`config.mk`:
```
export PLATFORM = asap7
export DESIGN_NAME = idu_top_flat
export DESIGN_NICKNAME = d
export VERILOG_FILES = /design/src/rtl/idu_top_pkg.sv /design/src/rtl/idu_top_if.sv /design/src/rtl/idu_decoder.sv /design/src/rtl/idu_top.sv /design/src/flat_wrapper.sv
export SDC_FILE = /design/constraint.sdc
export NUM_CORES = 1
export LEC_CHECK = 0
export ABC_AREA = 1
export BUFFER_PORTS_ARGS = -buffer_cell BUFx4_ASAP7_75t_R
export CAP_MARGIN = 20
export CORE_ASPECT_RATIO = 0.7
export CORE_MARGIN = 1.5
export CORE_UTILIZATION = 55
export CORNER = TC
export DETAILED_ROUTE_END_ITERATION = 7
export HOLD_SLACK_MARGIN = 10.0
export PLACE_DENSITY = 0.9
export SYNTH_ARGS = -nofsm -noshare
export SYNTH_HDL_FRONTEND = slang
export SYNTH_SLANG_ARGS = --single-unit
export TNS_END_PERCENT = 50
```
`constraint.sdc`:
```
# times in ps, capacitances in fF
create_clock -name clk -period 380 [get_ports clk]
set_clock_uncertainty 5 [all_clocks]
set_input_delay 38 -clock clk [delete_from_list [all_inputs] [get_ports clk]]
set_output_delay 38 -clock clk [all_outputs]
set_load 10 [all_outputs]
```
`src/rtl/idu_top_pkg.sv`:
```
// Shared encodings for the instruction-decode stage: opcodes, field positions,
// ALU/mem/exception codes and the ID/EX payload type.
package idu_top_pkg;

   localparam logic ENABLE_  = 1'b0;
   localparam logic DISABLE_ = 1'b1;

   localparam int unsigned OP_MSB  = 31;
   localparam int unsigned OP_LSB  = 26;
   localparam int unsigned RA_MSB  = 25;
   localparam int unsigned RA_LSB  = 21;
   localparam int unsigned RB_MSB  = 20;
   localparam int unsigned RB_LSB  = 16;
   localparam int unsigned RC_MSB  = 15;
   localparam int unsigned RC_LSB  = 11;
   localparam int unsigned IMM_MSB = 15;
   localparam int unsigned IMM_LSB = 0;

   localparam logic [5:0] OP_ANDR  = 6'h00, OP_ANDI  = 6'h01;
   localparam logic [5:0] OP_ORR   = 6'h02, OP_ORI   = 6'h03;
   localparam logic [5:0] OP_XORR  = 6'h04, OP_XORI  = 6'h05;
   localparam logic [5:0] OP_ADDSR = 6'h06, OP_ADDSI = 6'h07;
   localparam logic [5:0] OP_ADDUR = 6'h08, OP_ADDUI = 6'h09;
   localparam logic [5:0] OP_SUBSR = 6'h0A, OP_SUBUR = 6'h0B;
   localparam logic [5:0] OP_SHRLR = 6'h0C, OP_SHRLI = 6'h0D;
   localparam logic [5:0] OP_SHLLR = 6'h0E, OP_SHLLI = 6'h0F;
   localparam logic [5:0] OP_BE    = 6'h10, OP_BNE   = 6'h11;
   localparam logic [5:0] OP_BSR   = 6'h12, OP_JMP   = 6'h13;
   localparam logic [5:0] OP_LDW   = 6'h14, OP_STW   = 6'h15;
   localparam logic [5:0] OP_TRAP  = 6'h16;

   typedef enum logic [3:0] {
      ALU_NOP  = 4'd0, ALU_AND  = 4'd1, ALU_OR   = 4'd2, ALU_XOR  = 4'd3,
      ALU_ADDS = 4'd4, ALU_ADDU = 4'd5, ALU_SUBS = 4'd6, ALU_SUBU = 4'd7,
      ALU_SHRL = 4'd8, ALU_SHLL = 4'd9
   } alu_op_t;

   typedef enum logic [1:0] {MEM_NOP = 2'd0, MEM_LOAD = 2'd1, MEM_STORE = 2'd2} mem_op_t;

   typedef enum logic [1:0] {EXP_NONE = 2'd0, EXP_ILLEGAL = 2'd1, EXP_TRAP = 2'd2} exp_code_t;

   typedef struct packed {
      alu_op_t     alu_op;
      logic [31:0] in0;
      logic [31:0] in1;
      mem_op_t     mem_op;
      logic [31:0] wr_data;
      logic [4:0]  dst;
      logic        we_;
      exp_code_t   exp_code;
   } idex_t;

   function automatic logic [31:0] sext16(input logic [15:0] v);
      return {{16{v[15]}}, v};
   endfunction

   function automatic alu_op_t alu_of(input logic [5:0] op);
      case (op)
         OP_ANDR,  OP_ANDI:  return ALU_AND;
         OP_ORR,   OP_ORI:   return ALU_OR;
         OP_XORR,  OP_XORI:  return ALU_XOR;
         OP_ADDSR, OP_ADDSI: return ALU_ADDS;
         OP_ADDUR, OP_ADDUI: return ALU_ADDU;
         OP_SUBSR:           return ALU_SUBS;
         OP_SUBUR:           return ALU_SUBU;
         OP_SHRLR, OP_SHRLI: return ALU_SHRL;
         OP_SHLLR, OP_SHLLI: return ALU_SHLL;
         default:            return ALU_NOP;
      endcase
   endfunction

endpackage

```
`src/rtl/idu_top_if.sv`:
```
// Fetch/register-file facing bundle of the decode stage: instruction in,
// GPR read ports, and the branch redirect back to fetch.
interface idu_top_if;
   logic [29:0] if_pc;
   logic [31:0] if_insn;
   logic        if_en;
   logic [4:0]  gpr_rd_addr_0;
   logic [4:0]  gpr_rd_addr_1;
   logic [31:0] gpr_rd_data_0;
   logic [31:0] gpr_rd_data_1;
   logic        br_taken;
   logic [29:0] br_addr;

   modport master (
      output if_pc, if_insn, if_en, gpr_rd_data_0, gpr_rd_data_1,
      input  gpr_rd_addr_0, gpr_rd_addr_1, br_taken, br_addr
   );

   modport slave (
      input  if_pc, if_insn, if_en, gpr_rd_data_0, gpr_rd_data_1,
      output gpr_rd_addr_0, gpr_rd_addr_1, br_taken, br_addr
   );
endinterface

```
`src/rtl/idu_decoder.sv`:
```
// Combinational decode, operand forwarding, branch resolution and load-use
// detection. IDU_FWD_EN selects EX/MEM forwarding; otherwise GPR-only operands.
module idu_decoder
   import idu_top_pkg::*;
#(
   parameter int unsigned DST_LINK = 31
) (
   input  logic [29:0] if_pc,
   input  logic [31:0] if_insn,
   input  logic        if_en,
   input  logic [31:0] gpr_rd_data_0,
   input  logic [31:0] gpr_rd_data_1,
   input  logic        ex_en,
   input  logic        ex_gpr_we_,
   input  logic [4:0]  ex_dst_addr,
   input  logic [1:0]  ex_mem_op,
   input  logic [31:0] ex_fwd_data,
   input  logic        mem_en,
   input  logic        mem_gpr_we_,
   input  logic [4:0]  mem_dst_addr,
   input  logic [31:0] mem_fwd_data,
   output idex_t       dec,
   output logic        br_taken,
   output logic [29:0] br_addr,
   output logic        ld_hazard
);

   logic [5:0]  w_op;
   logic [4:0]  w_ra, w_rb, w_rc;
   logic [15:0] w_imm;
   logic [31:0] w_src0, w_src1;
   logic        w_use_ra, w_use_rb, w_cond;
   logic [29:0] w_target;
   logic        w_ex_wr, w_mem_wr, w_hit_ex, w_hit_mem;

   assign w_op  = if_insn[OP_MSB:OP_LSB];
   assign w_ra  = if_insn[RA_MSB:RA_LSB];
   assign w_rb  = if_insn[RB_MSB:RB_LSB];
   assign w_rc  = if_insn[RC_MSB:RC_LSB];
   assign w_imm = if_insn[IMM_MSB:IMM_LSB];

   assign w_ex_wr  = ex_en  && (ex_gpr_we_  == ENABLE_);
   assign w_mem_wr = mem_en && (mem_gpr_we_ == ENABLE_);

`ifdef IDU_FWD_EN
   always_comb begin
      if (w_ex_wr && ex_dst_addr == w_ra)        w_src0 = ex_fwd_data;
      else if (w_mem_wr && mem_dst_addr == w_ra) w_src0 = mem_fwd_data;
      else                                       w_src0 = gpr_rd_data_0;
      if (w_ex_wr && ex_dst_addr == w_rb)        w_src1 = ex_fwd_data;
      else if (w_mem_wr && mem_dst_addr == w_rb) w_src1 = mem_fwd_data;
      else                                       w_src1 = gpr_rd_data_1;
   end
`else
   logic w_unused;
   assign w_src0   = gpr_rd_data_0;
   assign w_src1   = gpr_rd_data_1;
   assign w_unused = ^{ex_fwd_data, mem_fwd_data, ex_mem_op};
`endif

   always_comb begin
      dec = '{alu_op: ALU_NOP, in0: w_src0, in1: w_src1, mem_op: MEM_NOP,
              wr_data: '0, dst: '0, we_: DISABLE_, exp_code: EXP_NONE};
      w_use_ra = 1'b0;
      w_use_rb = 1'b0;
      w_cond   = 1'b0;
      w_target = if_pc + 30'(sext16(w_imm));
      case (w_op)
         OP_ANDR, OP_ORR, OP_XORR, OP_ADDSR, OP_ADDUR,
         OP_SUBSR, OP_SUBUR, OP_SHRLR, OP_SHLLR: begin
            dec.alu_op = alu_of(w_op);
            dec.dst    = w_rc;
            dec.we_    = ENABLE_;
            w_use_ra   = 1'b1;
            w_use_rb   = 1'b1;
         end
         OP_ANDI, OP_ORI, OP_XORI, OP_ADDSI, OP_ADDUI, OP_SHRLI, OP_SHLLI: begin
            dec.alu_op = alu_of(w_op);
            dec.in1    = (w_op == OP_ADDSI || w_op == OP_ADDUI) ? sext16(w_imm) : {16'h0, w_imm};
            dec.dst    = w_rb;
            dec.we_    = ENABLE_;
            w_use_ra   = 1'b1;
         end
         OP_BE, OP_BNE: begin
            w_use_ra = 1'b1;
            w_use_rb = 1'b1;
            w_cond   = (w_src0 == w_src1) ^ (w_op == OP_BNE);
         end
         OP_BSR: begin
            dec.alu_op = ALU_ADDU;
            dec.in0    = {if_pc, 2'b00};
            dec.in1    = '0;
            dec.dst    = 5'(DST_LINK);
            dec.we_    = ENABLE_;
            w_cond     = 1'b1;
         end
         OP_JMP: begin
            w_use_ra = 1'b1;
            w_cond   = 1'b1;
            w_target = w_src0[31:2];
         end
         OP_LDW, OP_STW: begin
            dec.alu_op = ALU_ADDU;
            dec.in1    = sext16(w_imm);
            w_use_ra   = 1'b1;
            if (w_op == OP_LDW) begin
               dec.mem_op = MEM_LOAD;
               dec.dst    = w_rb;
               dec.we_    = ENABLE_;
            end else begin
               dec.mem_op  = MEM_STORE;
               dec.wr_data = w_src1;
               w_use_rb    = 1'b1;
            end
         end
         OP_TRAP: dec.exp_code = EXP_TRAP;
         default: dec.exp_code = EXP_ILLEGAL;
      endcase
   end

   // Only sources the opcode actually reads can create a hazard.
   assign w_hit_ex  = (w_use_ra && ex_dst_addr == w_ra)  || (w_use_rb && ex_dst_addr == w_rb);
   assign w_hit_mem = (w_use_ra && mem_dst_addr == w_ra) || (w_use_rb && mem_dst_addr == w_rb);

`ifdef IDU_FWD_EN
   assign ld_hazard = if_en && w_ex_wr && (ex_mem_op == MEM_LOAD) && w_hit_ex;
`else
   assign ld_hazard = if_en && ((w_ex_wr && w_hit_ex) || (w_mem_wr && w_hit_mem));
`endif

   assign br_taken = if_en && !ld_hazard && w_cond;
   assign br_addr  = br_taken ? w_target : '0;

endmodule

```
`src/rtl/idu_top.sv`:
```
// Decode stage top: idu_decoder plus the ID/EX pipeline register with
// reset > flush > stall > load-use bubble priority. Optional macro: IDU_FWD_EN.
module idu_top
   import idu_top_pkg::*;
#(
   parameter int unsigned DST_LINK = 31
) (
   input  logic        clk,
   input  logic        reset,
   input  logic        stall,
   input  logic        flush,
   idu_top_if.slave    fe,
   input  logic        ex_en,
   input  logic        ex_gpr_we_,
   input  logic [4:0]  ex_dst_addr,
   input  logic [1:0]  ex_mem_op,
   input  logic [31:0] ex_fwd_data,
   input  logic        mem_en,
   input  logic        mem_gpr_we_,
   input  logic [4:0]  mem_dst_addr,
   input  logic [31:0] mem_fwd_data,
   output logic        ld_hazard,
   output logic [29:0] id_pc,
   output logic        id_en,
   output logic [3:0]  id_alu_op,
   output logic [31:0] id_alu_in_0,
   output logic [31:0] id_alu_in_1,
   output logic [1:0]  id_mem_op,
   output logic [31:0] id_mem_wr_data,
   output logic [4:0]  id_dst_addr,
   output logic        id_gpr_we_,
   output logic [1:0]  id_exp_code
);

   localparam idex_t BUBBLE = '{alu_op: ALU_NOP, in0: '0, in1: '0, mem_op: MEM_NOP,
                                wr_data: '0, dst: '0, we_: DISABLE_, exp_code: EXP_NONE};

   idex_t       w_dec;
   logic        w_hz;
   logic [29:0] r_pc;
   logic        r_en;
   idex_t       r_idex;

   assign fe.gpr_rd_addr_0 = fe.if_insn[RA_MSB:RA_LSB];
   assign fe.gpr_rd_addr_1 = fe.if_insn[RB_MSB:RB_LSB];

   idu_decoder #(.DST_LINK(DST_LINK)) u_dec (
      .if_pc         (fe.if_pc),
      .if_insn       (fe.if_insn),
      .if_en         (fe.if_en),
      .gpr_rd_data_0 (fe.gpr_rd_data_0),
      .gpr_rd_data_1 (fe.gpr_rd_data_1),
      .ex_en         (ex_en),
      .ex_gpr_we_    (ex_gpr_we_),
      .ex_dst_addr   (ex_dst_addr),
      .ex_mem_op     (ex_mem_op),
      .ex_fwd_data   (ex_fwd_data),
      .mem_en        (mem_en),
      .mem_gpr_we_   (mem_gpr_we_),
      .mem_dst_addr  (mem_dst_addr),
      .mem_fwd_data  (mem_fwd_data),
      .dec           (w_dec),
      .br_taken      (fe.br_taken),
      .br_addr       (fe.br_addr),
      .ld_hazard     (w_hz)
   );

   assign ld_hazard = w_hz;

   // A stalled hazard holds; the bubble is only inserted once the stall drops.
   always_ff @(posedge clk) begin
      if (!reset || flush || (!stall && w_hz)) begin
         r_pc   <= '0;
         r_en   <= 1'b0;
         r_idex <= BUBBLE;
      end else if (!stall) begin
         r_pc   <= fe.if_pc;
         r_en   <= fe.if_en;
         r_idex <= fe.if_en ? w_dec : BUBBLE;
      end
   end

   assign id_pc          = r_pc;
   assign id_en          = r_en;
   assign id_alu_op      = r_idex.alu_op;
   assign id_alu_in_0    = r_idex.in0;
   assign id_alu_in_1    = r_idex.in1;
   assign id_mem_op      = r_idex.mem_op;
   assign id_mem_wr_data = r_idex.wr_data;
   assign id_dst_addr    = r_idex.dst;
   assign id_gpr_we_     = r_idex.we_;
   assign id_exp_code    = r_idex.exp_code;

endmodule

```
`src/flat_wrapper.sv`:
```
// flat-port wrapper written by rule: the top's interface ports become plain ports
module idu_top_flat import idu_top_pkg::*;
#(
   parameter int unsigned DST_LINK = 31
)
  (clk, reset, stall, flush, ex_en, ex_gpr_we_, ex_dst_addr, ex_mem_op, ex_fwd_data, mem_en, mem_gpr_we_, mem_dst_addr, mem_fwd_data, ld_hazard, id_pc, id_en, id_alu_op, id_alu_in_0, id_alu_in_1, id_mem_op, id_mem_wr_data, id_dst_addr, id_gpr_we_, id_exp_code, fe_if_pc, fe_if_insn, fe_if_en, fe_gpr_rd_data_0, fe_gpr_rd_data_1, fe_gpr_rd_addr_0, fe_gpr_rd_addr_1, fe_br_taken, fe_br_addr);
  idu_top_if fe_i ();
  input  logic clk;
  input  logic reset;
  input  logic stall;
  input  logic flush;
  input  logic ex_en;
  input  logic ex_gpr_we_;
  input  logic [4:0] ex_dst_addr;
  input  logic [1:0] ex_mem_op;
  input  logic [31:0] ex_fwd_data;
  input  logic mem_en;
  input  logic mem_gpr_we_;
  input  logic [4:0] mem_dst_addr;
  input  logic [31:0] mem_fwd_data;
  output logic ld_hazard;
  output logic [29:0] id_pc;
  output logic id_en;
  output logic [3:0] id_alu_op;
  output logic [31:0] id_alu_in_0;
  output logic [31:0] id_alu_in_1;
  output logic [1:0] id_mem_op;
  output logic [31:0] id_mem_wr_data;
  output logic [4:0] id_dst_addr;
  output logic id_gpr_we_;
  output logic [1:0] id_exp_code;
  input wire logic [$bits(fe_i.if_pc)-1:0] fe_if_pc;
  input wire logic [$bits(fe_i.if_insn)-1:0] fe_if_insn;
  input wire logic [$bits(fe_i.if_en)-1:0] fe_if_en;
  input wire logic [$bits(fe_i.gpr_rd_data_0)-1:0] fe_gpr_rd_data_0;
  input wire logic [$bits(fe_i.gpr_rd_data_1)-1:0] fe_gpr_rd_data_1;
  output wire logic [$bits(fe_i.gpr_rd_addr_0)-1:0] fe_gpr_rd_addr_0;
  output wire logic [$bits(fe_i.gpr_rd_addr_1)-1:0] fe_gpr_rd_addr_1;
  output wire logic [$bits(fe_i.br_taken)-1:0] fe_br_taken;
  output wire logic [$bits(fe_i.br_addr)-1:0] fe_br_addr;
  assign fe_i.if_pc = fe_if_pc;
  assign fe_i.if_insn = fe_if_insn;
  assign fe_i.if_en = fe_if_en;
  assign fe_i.gpr_rd_data_0 = fe_gpr_rd_data_0;
  assign fe_i.gpr_rd_data_1 = fe_gpr_rd_data_1;
  assign fe_gpr_rd_addr_0 = fe_i.gpr_rd_addr_0;
  assign fe_gpr_rd_addr_1 = fe_i.gpr_rd_addr_1;
  assign fe_br_taken = fe_i.br_taken;
  assign fe_br_addr = fe_i.br_addr;
  idu_top #(.DST_LINK(DST_LINK)) u_core (.clk(clk), .reset(reset), .stall(stall), .flush(flush), .fe(fe_i), .ex_en(ex_en), .ex_gpr_we_(ex_gpr_we_), .ex_dst_addr(ex_dst_addr), .ex_mem_op(ex_mem_op), .ex_fwd_data(ex_fwd_data), .mem_en(mem_en), .mem_gpr_we_(mem_gpr_we_), .mem_dst_addr(mem_dst_addr), .mem_fwd_data(mem_fwd_data), .ld_hazard(ld_hazard), .id_pc(id_pc), .id_en(id_en), .id_alu_op(id_alu_op), .id_alu_in_0(id_alu_in_0), .id_alu_in_1(id_alu_in_1), .id_mem_op(id_mem_op), .id_mem_wr_data(id_mem_wr_data), .id_dst_addr(id_dst_addr), .id_gpr_we_(id_gpr_we_), .id_exp_code(id_exp_code));
endmodule
```
Word-level counts from Yosys, hierarchy flattened

Memory sizes are Yosys's and may differ from the RTL's.
Cells that the tools add are included.

Register bits after elaboration: 141
Memory bits (read-only): 128
Input bits: 211
Output and inout bits: 183
Word-level logic and storage cells: 94
Memories: 2

Memories:

| name            | words | bits a word | rd ports | clocked after Yosys merged registers in | write ports | line              | text |
|---|---|---|---|---|---|---|---|
| (no name shown) | 16    | 4           | 1        | 0                                       | 0           | idu_top_pkg.sv:58 | `case (op)` |
| (no name shown) | 16    | 4           | 1        | 0                                       | 0           | idu_top_pkg.sv:58 |  |

$add $sub $neg: 1
Equality and inequality tests: 27
Multiplexer cells: 19
Bitwise gates (word level): 3
Reduce and logical (&&, ||, !) cells: 32

Operators with widths:

| operator                                                              | count |
|---|---|
| 110-bit two-way mux                                                   | 1 |
| 32-bit two-way mux                                                    | 3 |
| 32-bit case mux with 3 select lines                                   | 1 |
| 30-bit two-way mux                                                    | 2 |
| 6-bit by 4-bit equality test with 1-bit output, second input constant | 8 |
| 6-bit by 5-bit equality test with 1-bit output, second input constant | 7 |
| 34-bit two-way mux                                                    | 1 |
| 32-bit equality test                                                  | 1 |
| 30-bit adder                                                          | 1 |
| 6-bit by 3-bit equality test with 1-bit output, second input constant | 4 |
| 6-bit case mux with 4 select lines                                    | 1 |
| 22-bit OR reduction                                                   | 1 |
| 21-bit OR reduction                                                   | 1 |
| 5-bit equality test                                                   | 4 |
| 6-bit by 2-bit equality test with 1-bit output, second input constant | 2 |
| 1-bit logical AND                                                     | 12 |
| 4-bit case mux with 3 select lines                                    | 1 |
| 11-bit OR reduction                                                   | 1 |
| 9-bit OR reduction                                                    | 1 |
| 4-bit two-way mux                                                     | 2 |
| 7-bit OR reduction                                                    | 1 |
| 6-bit by 1-bit equality test with 1-bit output, second input constant | 1 |
| 6-bit logical NOT                                                     | 1 |
| 1-bit logical OR                                                      | 6 |
| other kinds (11)                                                      | 18 |

Depth between registers and ports, before layout

Gate-level depths: netlist (run 1).

Depth in word-level cells: 12
Gate-level depth with buffers: 14
Mapped depth without buffers: 12

Modules after synthesis

Synthesis (run 1) repeated with hierarchy kept, for this count alone.

Cell total of the unflattened synthesis: 1,715
Area, all modules: 194.104 um2

By module, submodules not included:

| module      | instances | cells an instance | area each (um2) | sequential area each (um2) |
|---|---|---|---|---|
| idu_top     | 1         | 800               | 103.955         | 41.116 |
| idu_decoder | 1         | 915               | 90.148          | 0.000 |

Worst setup path before layout (run 1)

No wires, ideal clock.

Kind: input to output
From: input fe_if_insn[15]
To: output fe_br_addr[27]
Data arrival time: 335.3 ps
Required time: 337.0 ps
Setup slack: 1.7 ps
Cell stages on the path: 12
Buffers on the path: 2
Cell sequence: BUFx2 BUFx2 XOR2x2 NAND2x1 NOR2x1 NAND2x1 NOR2x1 INVx1 AOI21x1 OAI21x1 AOI21x1 NOR2x1

Longest elaborated chain between the ends: 3

Ends and longest elaborated chain:

| element            | line               | text |
|---|---|---|
| from (decl)        | flat_wrapper.sv:33 | `input wire logic [$bits(fe_i.if_insn)-1:0] fe_if_insn;` |
| 30-bit adder       | idu_decoder.sv:67  | `w_target = if_pc + 30'(sext16(w_imm));` |
| 30-bit two-way mux | idu_decoder.sv:68  | `case (w_op)` |
| 30-bit two-way mux | idu_decoder.sv:132 | `assign br_addr = br_taken ? w_target : '0;` |
| to (decl)          | flat_wrapper.sv:40 | `output wire logic [$bits(fe_i.br_addr)-1:0] fe_br_addr;` |

Every way passes these cells.

Final worst setup path (run 1)

From: input fe_if_pc[12]
To: output fe_br_addr[25]

Longest elaborated chain between the ends: 3

Ends and longest elaborated chain:

| element            | line               | text |
|---|---|---|
| from (decl)        | flat_wrapper.sv:32 | `input wire logic [$bits(fe_i.if_pc)-1:0] fe_if_pc;` |
| 30-bit adder       | idu_decoder.sv:67  |  |
| 30-bit two-way mux | idu_decoder.sv:68  |  |
| 30-bit two-way mux | idu_decoder.sv:132 |  |

Every way passes these cells.

==> results of run 1 <==
-- registers in the layout, summed over array words and instances, names as in the netlist, 2 cells and up --
name and count:
u_core.id_pc 30, u_core.id_exp_code 2, u_core.id_alu_in_0 32, u_core.id_mem_wr_data 32
u_core.id_alu_op 4, u_core.id_dst_addr 5, u_core.id_alu_in_1 32, u_core.id_mem_op 2
-- path summary, 6_finish.rpt --
path / endpoint / slack, ps / depth (start not counted)
worst max-delay path: fe_br_addr[25] / 0.8 / 13
worst min-delay path: u_core.id_alu_in_0[16] / 15 / 4
worst max register to register: u_core.id_alu_in_0[3] / 241 / 3
worst min register to register: u_core.id_alu_in_1[13] / 61 / 3
-- power breakdown --
part	switching [uW]	internal (uW)
logic	295	221
clock network	226	485
registers	3.56	454
-- critical path, stage by stage --
cell and delay [ps]:
BUFx2 16, BUFx4 31, XOR2x2 35, NAND2x1 25, NOR2x1 29, NAND2x1 26
NOR2x1 21, INVx1 15, NOR2x1 16, NOR3x1 16, OAI21x1 13, AOI21x1 15
BUFx4 36
-- synth_stat cells (3+ instances only) --
| cell type | n | area, sq um |
|---|---|---|
| INVx1 | 272 | 11.9 |
| AND3x1 | 83 | 7.26 |
| BUFx2 | 109 | 7.95 |
| OR3x1 | 3 | 0.262 |
| BUFx4f | 4 | 0.467 |
| AOI21x1 | 100 | 11.7 |
| XOR2x2 | 79 | 12.7 |
| OR2x2 | 6 | 0.525 |
| AOI22x1 | 5 | 0.729 |
| OR4x1 | 21 | 2.14 |
| BUFx6f | 5 | 0.729 |
| NAND2x2 | 6 | 0.875 |
| OA21x2 | 43 | 4.39 |
| XNOR2x2 | 35 | 5.61 |
| NOR3x1 | 8 | 1.28 |
| NAND3x1 | 18 | 2.89 |
| NOR2x2 | 14 | 2.04 |
| AO32x1 | 37 | 4.32 |
| OA22x2 | 5 | 0.729 |
| OAI21x1 | 115 | 13.4 |
| AO22x1 | 32 | 4.20 |
| AO21x1 | 80 | 7.00 |
| NAND2x1 | 196 | 17.1 |
| BUFx3 | 7 | 0.612 |
| AND2x2 | 28 | 2.45 |
| NOR2x1 | 201 | 17.6 |
| DFFHQNx1 | 141 | 41.1 |
| INVx2 | 6 | 0.350 |
-- stage by stage --
stage                util  setup slack [ps]  std cells  setup TNS [ps]
floorplan               -              1.74       1662               0
detailed placement  0.661             -8.07       2055           -46.0
global route        0.717             -8.37       2179           -30.9
finish              0.717             0.810       2179               0
global placement    0.661             -9.41       2055           -13.5
CTS                 0.708             -3.37       2170           -10.4
-- per-layer routing --
metal | part of all wire | wire length, um
M2 | 0.32 | 1800
M3 | 0.46 | 2610
M4 | 0.18 | 1020
M5 | 0.041 | 230
M6 | 0.00088 | 5
M7 | 0 | 0
-- layout make-up --
type | count | share of cell area
clock inverter | 5 | 0.00223
clock buffer | 25 | 0.0354
inverter | 279 | 0.0526
sequential | 141 | 0.174
tap | 112 | 0.0139
multi-input combinational | 1117 | 0.511
timing repair buffer | 500 | 0.211
-- cells by family (layout without fill, tap and decap cells) --
group,after synthesis,in the layout,share of synthesized area
simple gates,584,584,0.298
flops,141,141,0.225
fa+ha+maj,1,1,0.00112
compound gates,418,418,0.255
buf+inv,404,809,0.121
xor+xnor,114,114,0.100
-- what timing repair did --
action / 4_1_cts / 5_1_grt
hold buffers: 83 / 0
gates resized for setup: 6 / 49
endpoints found under the setup margin: 13 / 29
endpoints found under the hold margin: 100 / 0
pin swaps: 3 / 26
setup buffers: 2 / 8
==> out/qor.csv, run 1 <==
metric;value;unit
Max Clk Rate;2.64;GHz
Reg clk slew, reported paths;13;ps
clk root buf;BUFx8;
CP Launch Point;fe_if_pc[12];
Iteration-0 DRC Markers;319;
Post-Synthesis Cells;1662;
M4 usage;0.0812;
Pre-antenna DRT Iters;4;
most common flop cell mapped by yosys;DFFHQNx1;
Worst-Margin Slew;196;ps
GRT Total Usage;0.146;
Hold Path Class;primary input to flop;
M3 usage;0.278;
first-pass GRT wire length;8350;um
WHS;14.8;ps
Synth cell types;31;
CTS Buf Count;17;
Post-DP Area;218;sq um
M2 usage;0.319;
Synth Warn #;1;
standard-cell row count;56;
crit path kind;primary input to primary output;
RSZ-0062 raised after global routing;yes;
area grow syn2layout;29.0;%
Vias;16400;
Die ar.;452;sq um
final setup fails;0;
largest net degree at the start of global routing;104;
startpoint types;primary input;
FF/Latch Area;41.1;sq um
via count of the first global-routing pass;14900;
Yosys reg bits;141;
worst r2r src;u_core.id_alu_in_0[3];
IO Port Bufs;327;
Tmin final;379;ps
asr flop ratio synth;0;
number of max-cap violations;0;
Leakage;0.228;uW
overall die width;24.8;um
Arrival @ worst endpoint;336;ps
share of layout cells above drive strength 1;0.372;
GP Congestion;0.638;
Worst setup EP type;primary output;
fill count;1465;
area of the multi-input gates;120;sq um
Mapped Avg Cell Area;0.110;sq um
GR peak layer;M2;
outcome;finished, final reports clean;
Worst Path Max Fanout;6;
total power draw;1680;uW
TritonCTS clock tree;built;
final slew viol count;0;
DR WL/cell;2.60;um
CTS max path bufs;2;
GRT Residual Overflow;0;
core area;329;sq um
most common cell after layout, fill and taps aside;BUFx4;
DIE HEIGHT;18.2;um
Slew HR;0.389;
fin crit share;0.998;
area of the mapped netlist;183;sq um
Detail Route Antenna Nets;0;
post-route design area;236;sq um
# IOs;394;
DR DRC count;0;
register area share after synthesis;0.225;
Clk Latency, worst-skew pair;80;ps
# diodes;0;
hold_sp;fe_gpr_rd_data_0[16];
VDD IR max;0.00497;V
P per Cell Area;7140;nW/um^2
vias per std cell;7.54;
WL final;5670;um
Starting Density;0.555;
clk sink count;141;
CP Data Required Time;337;ps
most frequent cells in the layout;307 x BUFx4, 268 x INVx1, 197 x NOR2x1, 193 x NAND2x1, 141 x DFFHQNx1;
net count after synthesis;1874;
H-tree levels;4;
layout net count;2268;
Fin. Hold Viols;0;
detailed placement HPWL;4310;um
Note: power is estimated with default switching activity, not from simulation.
==> run 2, diff against run 1 <==
--- a/config.mk
+++ b/config.mk
@@ -15,6 +15,7 @@
 export DETAILED_ROUTE_END_ITERATION = 7
 export HOLD_SLACK_MARGIN = 10.0
 export PLACE_DENSITY = 0.9
+export REMOVE_ABC_BUFFERS = 1
 export SYNTH_ARGS = -nofsm -noshare
 export SYNTH_HDL_FRONTEND = slang
 export SYNTH_SLANG_ARGS = --single-unit
==> run 2 against run 1 <==
  * Global-route usage shrank 0.066 points
  * Sequential cell count unchanged
  * Setup slack better by 2.2 ps
  * Combinational power grew 1%
  * Power fell by 5.7%
  * Via count grew 0.57%
  * Critical path type unchanged
==> out/qor.csv, run 2 (synthesized netlist as in run 1, its figures left out) <==
metric;value;unit
final setup fails;0;
GRT Total Usage;0.145;
Worst Path Max Fanout;6;
routed length on M2;1820;um
P per Cell Area;6730;nW/um^2
clk sink count;141;
outcome;finished, final reports clean;
Detail Route Antenna Nets;0;
core area;329;sq um
IO Port Bufs;327;
Fin. Hold Viols;0;
detailed placement HPWL;4390;um
most common cell after layout, fill and taps aside;BUFx4;
Reg clk slew, reported paths;12;ps
WHS;11.8;ps
GP Congestion;0.679;
startpoint types;primary input;
largest net degree at the start of global routing;87;
largest stage delay on the critical path;40;ps
DR WL/cell;2.58;um
TritonCTS clock tree;built;
first-pass GRT wire length;8330;um
final slew viol count;0;
Tmin final;377;ps
overall die width;24.8;um
DR DRC count;0;
Max Clk Rate;2.65;GHz
crit path kind;primary input to primary output;
most frequent cells in the layout;306 x BUFx4, 267 x INVx1, 195 x NOR2x1, 187 x NAND2x1, 141 x DFFHQNx1;
GRT Residual Overflow;0;
Leakage;0.228;uW
Setup TNS Final;0;ps
Starting Density;0.555;
via count of the first global-routing pass;15000;
Hold Path Class;primary input to flop;
number of max-cap violations;0;
Pre-antenna DRT Iters;4;
Slew HR;0.265;
CTS Buf Count;17;
Clk Latency, worst-skew pair;81;ps
standard-cell row count;56;
layout net count;2279;
Worst setup EP type;primary output;
# diodes;0;
Die ar.;452;sq um
CTS max path bufs;2;
vias per std cell;7.54;
Crit-path slowest cell;XOR2x2;
CP Data Required Time;337;ps
WL final;5650;um
post-route design area;236;sq um
worst-path cell chain;BUFx2 -> BUFx4 -> XOR2x2 -> NAND2x1 -> NOR2x1 -> INVx1 -> AOI21x1 -> OAI21x1 -> INVx1 -> OAI21x1 -> AOI21x1 -> NOR2x1 -> BUFx4f;
VDD IR max;0.00394;V
Layout Utilization;0.717;
fin crit share;0.992;
total power draw;1590;uW
# IOs;394;
H-tree levels;4;
DIE HEIGHT;18.2;um
M3 WL post-DR;2660;um
clk root buf;BUFx8;
area grow syn2layout;29.2;%
M4 routed WL;940;um
Iteration-0 DRC Markers;326;
Arrival @ worst endpoint;334;ps
Post-DP Area;219;sq um
share of layout cells above drive strength 1;0.379;
RSZ-0062 raised after global routing;yes;
Vias;16500;
Worst-Margin Slew;235;ps
run 2: cell count changes in the layout (fill, tap and decap cells not counted), moves of 4 or more:
cell | previous run | this run
BUFx2 | 83 | 89
BUFx4f | 7 | 12
NAND2x2 | 9 | 15
NAND2x1 | 193 | 187
BUFx24 | 7 | 3
BUFx3 | 69 | 74
run 2: cell type report:
class                           instances  area [sq um]
Sequential cell                       141          41.1
Tap cell                              112          3.27
Clock inverter                          8         0.991
Clock buffer                           24          6.75
Inverter                              279          12.4
Timing Repair Buffer                  511          50.8
Fill cell                            1533          93.0
Multi-Input combinational cell       1117           121
run 2: timing repair:
action,in CTS,in global routing
hold buffers,85,3
setup endpoints to repair,10,30
setup buffers,1,10
gates cloned,0,0
hold endpoints to repair,101,3
gates resized for setup,9,44
pin swaps,8,32
run 2: critical path, delay by kind of cell:
| family | cells | cell delay [ps] |
|---|---|---|
| AND/OR/NAND/NOR | 3 | 64 |
| XOR/XNOR | 1 | 40 |
| AO/OA/AOI/OAI | 4 | 77 |
| buffers and inverters | 5 | 107 |
run 2: metrics by stage:
stage / worst slack (ps) / cells
3_3_place_gp: -3.37 / 2062
2_1_floorplan: -508 / 1537
4_1_cts: -0.0421 / 2180
6_report: 2.98 / 2192
3_5_place_dp: -5.39 / 2062
5_1_grt: -5.55 / 2192
run 2: final timing paths:
path	start	to	slack [ps]	depth (start not counted)
worst min-delay path	fe_gpr_rd_data_1[15]	u_core.id_alu_in_1[15]	12	5
worst min register to register	u_core.id_alu_in_1[9]	u_core.id_alu_in_1[9]	61	3
worst max register to register	u_core.id_alu_in_0[25]	u_core.id_alu_in_0[25]	244	3
worst max-delay path	fe_if_pc[9]	fe_br_addr[18]	3	13
run 2: power by group:
| group | switching (uW) | total, uW | internal, uW |
|---|---|---|---|
| clock network | 223 | 610 | 386 |
| registers | 3.67 | 458 | 454 |
| logic | 297 | 521 | 223 |
run 2: per-layer routing:
layer  track usage  part of all wire
M7               0                 0
M6               0                 0
M5          0.0390             0.042
M4          0.0705              0.17
M3           0.284              0.47
M2           0.318              0.32
==> run 3, diff against run 2 <==
--- a/config.mk
+++ b/config.mk
@@ -9,7 +9,7 @@
 export BUFFER_PORTS_ARGS = -buffer_cell BUFx4_ASAP7_75t_R
 export CAP_MARGIN = 20
 export CORE_ASPECT_RATIO = 0.7
-export CORE_MARGIN = 1.5
+export CORE_MARGIN = 1
 export CORE_UTILIZATION = 55
 export CORNER = TC
 export DETAILED_ROUTE_END_ITERATION = 7
==> run 3 against run 2 <==
  * Largest cell class unchanged
  * Critical path depth grew 1
  * Clock-buffer cell count is the same
  * Cell count grew 0.55%
  * Power grew 1.6%
  * Setup slack gained 2.0 ps
  * Via count grew 0.34%
  * Sequential power is essentially flat
==> out/qor.csv, run 3 (synthesized netlist as in run 1, its figures left out) <==
metric;value;unit
most common cell after layout, fill and taps aside;BUFx4;
Hold Path Class;primary input to flop;
VDD IR max;0.00622;V
DIE HEIGHT;17.2;um
post-route insts no fill;2204;
core area;328;sq um
FF/Latch Area;41.1;sq um
Vias;16600;
final setup fails;0;
outcome;finished, final reports clean;
clk sink count;141;
Reg clk slew, reported paths;13;ps
# diodes;0;
crit path kind;primary input to primary output;
H-tree levels;4;
Setup TNS Final;0;ps
# IOs;394;
Arrival @ worst endpoint;332;ps
Pre-antenna DRT Iters;4;
Tmin final;375;ps
CTS Buf Count;17;
detailed placement HPWL;4250;um
Worst setup EP type;primary output;
GRT Residual Overflow;0;
Starting Density;0.557;
largest net degree at the start of global routing;78;
RSZ-0062 raised after global routing;yes;
vias per std cell;7.52;
most frequent cells in the layout;309 x BUFx4, 270 x INVx1, 195 x NOR2x1, 187 x NAND2x1, 141 x DFFHQNx1;
Placed Cells;2068;
overall die width;23.8;um
final slew viol count;0;
via count of the first global-routing pass;14900;
CTS max path bufs;2;
Leakage;0.229;uW
GP Congestion;0.676;
fin crit share;0.987;
WL final;5500;um
startpoint types;primary input;
DR WL/cell;2.50;um
CP Data Required Time;337;ps
share of layout cells above drive strength 1;0.381;
DR DRC count;0;
Worst-Margin Slew;222;ps
Max Clk Rate;2.67;GHz
fill count;1639;
P per Cell Area;6810;nW/um^2
area of the multi-input gates;121;sq um
first-pass GRT wire length;8120;um
Detail Route Antenna Nets;0;
GRT Total Usage;0.158;
Fin. Hold Viols;0;
total power draw;1610;uW
number of max-cap violations;0;
standard-cell row count;56;
Iteration-0 DRC Markers;230;
Slew HR;0.305;
Clk Latency, worst-skew pair;82;ps
area grow syn2layout;29.7;%
Die ar.;410;sq um
IO Port Bufs;327;
clk root buf;BUFx8;
TritonCTS clock tree;built;
Worst Path Max Fanout;12;
layout net count;2291;
run 3: cell count changes in the layout (fill, tap and decap cells not counted), sizes merged:
cell	previous run	this run
BUF	535	547
CKINVDC	1	0
INV	286	287
run 3: critical path: stages:
cell and delay, ps:
BUFx4 21, INVx2 14, NAND2x2 22, NOR2x2 24, NAND2x2 16, NAND2x1 12
NOR2x1 17, INVx1 13, OAI21x1 10, OAI21x1 22, NOR2x1 18, BUFx6f 27
AND3x1 35, BUFx4f 30
run 3: path summary, 6_finish.rpt:
path	startpoint	end	slack (ps)	depth (start not counted)
max reg2reg	u_core.id_mem_wr_data[12]	u_core.id_mem_wr_data[12]	246	3
min	fe_if_pc[28]	u_core.id_pc[28]	12	5
min reg2reg	u_core.id_alu_in_1[11]	u_core.id_alu_in_1[11]	61	3
max	fe_if_insn[29]	fe_br_addr[2]	5	14
run 3: layout make-up:
type	instances	share of cell area
multi-input combinational	1117	0.509
timing repair buffer	523	0.219
sequential	141	0.174
inverter	279	0.0521
clock buffer	24	0.0297
tap	112	0.0138
clock inverter	8	0.00332
run 3: what timing repair did:
action	in CTS	in global routing
gates cloned	0	0
endpoints found under the hold margin	97	1
endpoints found under the setup margin	7	29
pin swaps	5	32
setup buffers	2	13
resized for setup	4	47
hold buffers	88	1
run 3: power by group:
| group | leakage (uW) | switching, uW | total [uW] | internal (uW) |
|---|---|---|---|---|
| sequential | 0.0311 | 3.72 | 457 | 454 |
| clock | 0.0121 | 225 | 633 | 407 |
| combinational | 0.186 | 298 | 523 | 225 |
run 3: through the flow:
stage	cell area, sq um	hold WS [ps]	util	setup slack (ps)
final	237	12.4	0.722	5.01
after global routing	237	10.5	0.722	-3.24
after CTS	234	10.1	0.713	-2.41
after detailed placement	219	61.1	0.668	-3.01
after global placement	219	60.7	0.668	0.290
after floorplan	173	39.9	-	-508
run 3: layer usage:
metal | global-route usage | wire [um] | vias to the layer above
M1 | - | - | 6113
M2 | 0.357 | 1790 | 8727
M3 | 0.310 | 2590 | 1511
M4 | 0.0713 | 963 | 228
M5 | 0.0320 | 165 | 2
M6 | 0 | 0 | 0
M7 | 0 | 0 | -
